**config.mk**
```make
export PLATFORM = ihp-sg13g2
export DESIGN_NAME = seq_squarer_flat
export DESIGN_NICKNAME = d
export VERILOG_FILES = /design/src/rtl/seq_squarer_if.sv /design/src/rtl/seq_squarer.sv /design/src/flat_wrapper.sv
export SDC_FILE = /design/constraint.sdc
export NUM_CORES = 1
export LEC_CHECK = 0
export BUFFER_PORTS_ARGS = -buffer_cell sg13g2_buf_4
export CORE_UTILIZATION = 55
export CTS_CLUSTER_SIZE = 6
export DETAILED_ROUTE_END_ITERATION = 7
export GPL_ROUTABILITY_DRIVEN = 0
export PLACE_DENSITY_LB_ADDON = 0.05
export REMOVE_ABC_BUFFERS = 1
export SKIP_CTS_REPAIR_TIMING = 1
export SLEW_MARGIN = 20
export SYNTH_ARGS = -nofsm -noshare
export SYNTH_HDL_FRONTEND = slang
export SYNTH_SLANG_ARGS = --single-unit
```
**constraint.sdc**
```tcl
create_clock -name clk -period 4.61 [get_ports clk]
set_input_delay 0.2305 -clock clk [delete_from_list [all_inputs] [get_ports clk]]
set_output_delay 0.2305 -clock clk [all_outputs]
set_load 0.02 [all_outputs]
```
**src/rtl/seq_squarer_if.sv**
```systemverilog
`default_nettype none
// ============================================================================
// Module   : seq_squarer_if
// Brief    : Operand-in / square-out handshake bundle for seq_squarer.
// Revision : 1.0 - initial release
// ============================================================================
interface seq_squarer_if #(
    parameter int WIDTH = 8
);
    logic                 in_valid;
    logic                 in_ready;
    logic [WIDTH-1:0]     a;
    logic                 out_valid;
    logic                 out_ready;
    logic [2*WIDTH-1:0]   y;
    logic                 busy;

    modport master (
        output in_valid, a, out_ready,
        input  in_ready, out_valid, y, busy
    );

    modport slave (
        input  in_valid, a, out_ready,
        output in_ready, out_valid, y, busy
    );
endinterface
`default_nettype wire

```
**src/rtl/seq_squarer.sv**
```systemverilog
`default_nettype none
// ============================================================================
// Module   : seq_squarer
// Brief    : Sequential shift-add squarer, fixed WIDTH-cycle latency.
// Revision : 1.0 - initial release
// ============================================================================
module seq_squarer #(
    parameter int WIDTH       = 8,
    parameter int SIGNED_MODE = 0
) (
    input  wire logic     clk,
    input  wire logic     rst_n,
    seq_squarer_if.slave  bus
);

    localparam int             c_CNT_W = (WIDTH > 1) ? $clog2(WIDTH) : 1;
    localparam logic [c_CNT_W-1:0] c_LAST = c_CNT_W'(WIDTH - 1);

    localparam logic [1:0] c_IDLE = 2'd0;
    localparam logic [1:0] c_CALC = 2'd1;
    localparam logic [1:0] c_DONE = 2'd2;

    logic [1:0]           r_state;
    logic [1:0]           w_state_next;
    logic [WIDTH-1:0]     r_mcand;
    logic [WIDTH-1:0]     r_mplier;
    logic [2*WIDTH-1:0]   r_acc;
    logic [c_CNT_W-1:0]   r_cnt;
    logic [2*WIDTH-1:0]   r_y;

    logic [WIDTH-1:0]     w_mag;
    logic [2*WIDTH-1:0]   w_addend;
    logic [2*WIDTH-1:0]   w_acc_next;
    logic                 w_accept;
    logic                 w_last;

    // Magnitude taken modulo 2^WIDTH, so the most negative operand maps to 2^(WIDTH-1).
    generate
        if (SIGNED_MODE != 0) begin : g_signed
            assign w_mag = bus.a[WIDTH-1] ? ({WIDTH{1'b0}} - bus.a) : bus.a;
        end else begin : g_unsigned
            assign w_mag = bus.a;
        end
    endgenerate

    assign w_accept   = (r_state == c_IDLE) && bus.in_valid;
    assign w_last     = (r_cnt == c_LAST);
    assign w_addend   = {{WIDTH{1'b0}}, r_mcand} << r_cnt;
    assign w_acc_next = r_mplier[0] ? (r_acc + w_addend) : r_acc;
    assign bus.y      = r_y;

    always_ff @(posedge clk or negedge rst_n) begin
        if (!rst_n) begin
            r_state <= c_IDLE;
        end else begin
            r_state <= w_state_next;
        end
    end

    always_comb begin
        w_state_next = r_state;
        case (r_state)
            c_IDLE:  if (bus.in_valid)  w_state_next = c_CALC;
            c_CALC:  if (w_last)        w_state_next = c_DONE;
            c_DONE:  if (bus.out_ready) w_state_next = c_IDLE;
            default:                    w_state_next = c_IDLE;
        endcase
    end

    always_comb begin
        bus.in_ready  = 1'b0;
        bus.out_valid = 1'b0;
        bus.busy      = 1'b0;
        case (r_state)
            c_IDLE: bus.in_ready = 1'b1;
            c_CALC: bus.busy     = 1'b1;
            c_DONE: begin
                bus.out_valid = 1'b1;
                bus.busy      = 1'b1;
            end
            default: bus.in_ready = 1'b0;
        endcase
    end

    // Datapath; y is only rewritten on the final step so it persists across IDLE.
    always_ff @(posedge clk or negedge rst_n) begin
        if (!rst_n) begin
            r_mcand  <= '0;
            r_mplier <= '0;
            r_acc    <= '0;
            r_cnt    <= '0;
            r_y      <= '0;
        end else if (w_accept) begin
            r_mcand  <= w_mag;
            r_mplier <= w_mag;
            r_acc    <= '0;
            r_cnt    <= '0;
        end else if (r_state == c_CALC) begin
            r_acc    <= w_acc_next;
            r_mplier <= r_mplier >> 1;
            r_cnt    <= r_cnt + c_CNT_W'(1);
            if (w_last) begin
                r_y <= w_acc_next;
            end
        end
    end

endmodule
`default_nettype wire

```
**src/flat_wrapper.sv**
```systemverilog
// flat-port wrapper written by rule: the top's interface ports become plain ports
module seq_squarer_flat 
#(
    parameter int WIDTH       = 8,
    parameter int SIGNED_MODE = 0
)
  (clk, rst_n, bus_in_valid, bus_a, bus_out_ready, bus_in_ready, bus_out_valid, bus_y, bus_busy);
  seq_squarer_if #(.WIDTH(WIDTH)) bus_i ();
  input  wire logic clk;
  input  wire logic rst_n;
  input wire logic [$bits(bus_i.in_valid)-1:0] bus_in_valid;
  input wire logic [$bits(bus_i.a)-1:0] bus_a;
  input wire logic [$bits(bus_i.out_ready)-1:0] bus_out_ready;
  output wire logic [$bits(bus_i.in_ready)-1:0] bus_in_ready;
  output wire logic [$bits(bus_i.out_valid)-1:0] bus_out_valid;
  output wire logic [$bits(bus_i.y)-1:0] bus_y;
  output wire logic [$bits(bus_i.busy)-1:0] bus_busy;
  assign bus_i.in_valid = bus_in_valid;
  assign bus_i.a = bus_a;
  assign bus_i.out_ready = bus_out_ready;
  assign bus_in_ready = bus_i.in_ready;
  assign bus_out_valid = bus_i.out_valid;
  assign bus_y = bus_i.y;
  assign bus_busy = bus_i.busy;
  seq_squarer #(.WIDTH(WIDTH), .SIGNED_MODE(SIGNED_MODE)) u_core (.clk(clk), .rst_n(rst_n), .bus(bus_i));
endmodule
```
---- After elaboration in Yosys (flattened, before gate mapping) ----
Cells that the tools add are included.
word-level totals
  register bits after elaboration ......... 53
  bits of input ports ..................... 12
  output and inout port bits .............. 19
  logic and storage cells ................. 36
operators by class
  $add $sub $neg .......................... 2
  equality and inequality tests ........... 6
  shift-type cells ........................ 1
  mux-type cells .......................... 14
  bitwise logic cells ..................... 1
  reductions and logical operators ........ 6
operator list
  kind                                           count
  2-to-1 mux 16 bit                              3
  adder 16 bit                                   1
  2-to-1 mux 8 bit                               2
  left shift 8 x 3 -> 16 bit                     1
  2-to-1 mux 2 bit                               3
  2-to-1 mux 3 bit                               2
  one-hot mux 2 bit (3 select lines)             1
  AND reduction 3 bit                            2
  != test 2 bit, second input constant           2
  adder 3 x 1 -> 3 bit, second input constant    1
  == test 3 bit, second input constant           1
  2-to-1 mux 1 bit                               3
  == test 2 x 1 -> 1 bit, second input constant  1
  == test 2 bit, second input constant           1
  logical NOT 2 bit                              1
  != test 2 x 1 -> 1 bit, second input constant  1
  nonzero test 2 bit                             1
  OR reduction 2 bit                             1
  logical AND 1 bit                              1
  NOT 1 bit                                      1

---- Depth between registers and ports, before layout ----
  word-level depth ........................ 5
  mapped depth ............................ 14
  mapped depth without buffers ............ 11

---- Worst setup path after synthesis ----
No wires, ideal clock.
  path kind ............................... reg-to-reg
  from .................................... register u_core.r_cnt[1]
  to ...................................... register u_core.r_acc[14]
  library setup time ...................... 122 ps
  arrival ................................. 1,834 ps
  required time ........................... 4,488 ps
  slack ................................... 2,654 ps
  stages on the path, launching flop included .. 14
  path buffers ............................ 2
  period minus slack after synthesis ...... 1,956 ps
  path through ............................ dfrbpq_1 > buf_16 > mux2_1 > a221oi_1 > nor2_2 > a221oi_1 > o21ai_1 > and2_1 > a221oi_1 > buf_2 > nor3_1 > nor4_2 > nand3b_1 > mux2_1
between the ends
  longest elaborated chain between the ends .. 5
ends and longest elaborated chain
  what                        line                source
  start, declared             seq_squarer.sv:28   logic [c_CNT_W-1:0] r_cnt;
  start signal, assigned      seq_squarer.sv:101  r_cnt <= r_cnt + c_CNT_W'(1);
  left shift 8 x 3 -> 16 bit  seq_squarer.sv:48   assign w_addend = {{WIDTH{1'b0}}, r_mcand} << r_cnt;
  adder 16 bit                seq_squarer.sv:49   assign w_acc_next = r_mplier[0] ? (r_acc + w_addend) : r_acc;
  2-to-1 mux 16 bit           seq_squarer.sv:49
  2-to-1 mux 16 bit           seq_squarer.sv:98   end else if (r_state == c_CALC) begin
  2-to-1 mux 16 bit           seq_squarer.sv:93   end else if (w_accept) begin
  end signal, assigned        seq_squarer.sv:99   r_acc <= w_acc_next;
  end, declared               seq_squarer.sv:27   logic [2*WIDTH-1:0] r_acc;
No other way between the ends. The select of a mux whose other input is x is not followed.
A chain may end at the register's enable or synchronous reset.

---- Final worst setup path ----
  from .................................... register u_core.r_cnt[0]
  to ...................................... register u_core.r_acc[14]
The elaborated chain is that of the path after synthesis.

==> flow_summary.yaml <==
hold_path:
  hold_depth: 2
  hold_class: "input pin to register"
  holdCritStartpoint: "bus_out_ready"
  hold_end: "u_core.r_state[1]"
routing:
  drt-metal2-wl_um: 6190
  route.metal4.wl_um: 542
  first_pass_iters: 4
  wl_per_cell_um: 25.1
  detail_route.vias_per_cell: 6.53
  wl_metal3_um: 5390
  vias: 3152
  drtIter0Drc: 240
  detail-route-antenna-nets: 0
  routed_wl_um: 12100
  route.detailed.drc: 0
sta:
  fin_ws_ns: 2.12
  rsz0062_at_grt: "no"
  relSlewSlack_pct: 71.3
  final_hold_viol_count: 0
  finalSetupTns_ns: 0
  worst-slew-pin-transition_ns: 0.720
  drv_fanout: 0
  fin_crit_sh_pct: 53.9
  drv_slew: 0
  max_freq_mhz: 402
  setup_viol: 0
  finClkSkew_ns: 0.00798
  min_period_ns: 2.49
worst_setup_path:
  r2r_cells: 12
  path_cells: "buf_1 > mux4_1 > a22oi_1 > nor3_1 > a221oi_1 > o21ai_1 > and2_1 > a221oi_1 > nor3_1 > nor4_2 > nand3b_1 > mux2_1"
  crit_path_max_incr_delay_ns: 0.31
  crit_fanout: 8
  slowest_stage: "a221oi_1"
  rr_endpoint: "u_core.r_acc[14]"
  crit_path_end_kind: "register"
  rrSetupSlack_ns: 2.12
  worst_ep_arrival_time_ns: 2.61
  path_buf_inv: 1
  path_class: "register to register"
  cp-start-kind: "register"
  critPathTopFamily: "compound AO/OA/AOI/OAI gates"
  r2r_start: "u_core.r_cnt[0]"
  critPathRequiredTime_ns: 4.73
floorplan:
  die_w_um: 144
  die_h_um: 144
  start_util_pct: 57.1
  core.rowCount: 28
  ios: 31
  core_area_um2: 11500
  nWellTaps: 0
  dieArea_um2: 20900
final_layout:
  final_cell_mix: "53 x dfrbpq_1, 48 x o21ai_1, 44 x nand2_1, 39 x buf_4, 35 x buf_1"
  final_layout_size_suffix_gt1_share_pct: 10.4
  area_growth_pct: 8.10
  fin_cells: 483
  nets: 494
  final_common_cell: "dfrbpq_1"
  fillers: 623
  n_antenna_cell: 0
  fin_area_um2: 7120
cts:
  cts.clk_slew.worst_paths_ns: 0.05
  htree_levels: 3
  cts_root_buffer: "buf_4"
  numCtsBuffers: 9
  clock_latency_ns: 0.24
  cts_tree: "built"
  clockBufferDepth: 2
  clkSinkCount: 53
placed_design:
  dp_slack_ns: 2.17
  dp.cells: 471
  port_buffers: 30
  placed_cell_area_um2: 6970
  dp_hpwl_um: 9280
synthesis:
  synth.distinct_cells: 36
  yosys_warnings: 1
  avgSynthCellArea_um2: 15.1
  synth_area_um2: 6580
  synth.ff_latch_count: 53
  seq_area_frac_synth_pct: 39.4
  syn_inst: 437
global_routing:
  grt_antenna_before_repair: 0
  grt_first_pass_wirelength_um: 20000
  grt_pass1_vias: 3239
  grt_usage_pct: 8.19
  grt_max_degree: 9
  overflow: 0
power:
  p_per_area_nw_per_um2: 322
  cellLeakagePower_nw: 309
  ir_drop_mv: 5.26
  power.total_w: 0.00229
outcome:
  outcome: "finished clean"
job:
  cap_violations: 0
-- synthesized netlist by cell type, drive strengths merged --
library cell	n	area (um^2)
mux2	23	425
a21o	21	267
nor2b	7	63.5
a21oi	24	218
xnor2	16	232
inv	19	105
xor2	6	87.1
a221oi	5	72.6
o21ai	48	435
nor3	20	181
a22oi	11	119
or2	4	38.1
nand4	5	54.4
dfrbpq	53	2600
nor4	4	76.2
and3	6	76.2
or4	2	29.0
mux4	4	152
and2	18	163
or3	2	25.4
buf	31	303
nand3	24	218
nand3b	3	38.1
nand2b	9	81.6
nand2	44	319
nor2	28	207
-- area by class of cell --
type / instances / area (um^2) / share of cell area [%]
Clock buffer: 9 / 131 / 1.84
Clock inverter: 3 / 16.3 / 0.229
Inverter: 19 / 105 / 1.48
Multi-Input combinational cell: 334 / 3580 / 50.3
Sequential cell: 53 / 2600 / 36.5
Timing Repair Buffer: 65 / 689 / 9.69
-- power by group --
group / internal, W / total [W] / switching, W
Combinational: 0.000506 / 0.00113 / 0.000624
Sequential: 0.000873 / 0.000981 / 0.000108
Clock: 0.0000742 / 0.000181 / 0.000106
Total: 0.00145 / 0.00229 / 0.000838
-- flip-flops by register name, indices dropped and copies added (netlist names) --
name / flops
u_core.r_acc: 16
u_core.r_mcand: 8
u_core.r_cnt: 3
u_core.r_mplier: 8
u_core.bus.y: 16
u_core.r_state: 2
-- worst max path at each step --
stage                               start               end  slack, ns  depth (start not counted)
final                     u_core.r_cnt[0]  u_core.r_acc[14]       2.12                         12
after global routing      u_core.r_cnt[0]  u_core.r_acc[14]       1.88                         12
after CTS                 u_core.r_cnt[1]  u_core.r_acc[14]       2.15                         12
after detailed placement  u_core.r_cnt[0]  u_core.r_acc[14]       2.17                         12
after global placement    u_core.r_cnt[0]  u_core.r_acc[14]       2.26                         12
after floorplan           u_core.r_cnt[1]  u_core.r_acc[14]       2.46                         11
-- per-stage QoR --
| step | hold WS [ns] | utilization (%) |
|---|---|---|
| 3_5_place_dp | 0.278 | 60.4 |
| 3_3_place_gp | 0.274 | 60.4 |
| 4_1_cts | 0.126 | 61.7 |
| 6_report | 0.140 | 61.7 |
| 5_1_grt | 0.122 | 61.7 |
| 2_1_floorplan | 0.277 | - |
-- metal layers --
layer / vias up / part of all wire (%) / global-route usage [%]
Metal5: - / 0 / 0
Metal2: 1418 / 51 / 20.4
Metal4: 0 / 4.5 / 0.0438
Metal3: 72 / 44 / 13.2
Metal1: 1662 / - / -
-- cells by family after synthesis --
| kind of cell | Yosys count | share of synthesized area (%) |
|---|---|---|
| buffers and inverters | 50 | 6.20 |
| muxes | 27 | 8.76 |
| and+or+nand+nor | 176 | 23.9 |
| AOI/OAI and AO/OA | 109 | 16.9 |
| DFF | 53 | 39.4 |
| xor gates and xnor gates | 22 | 4.85 |
(Power assumes the default switching activity.)
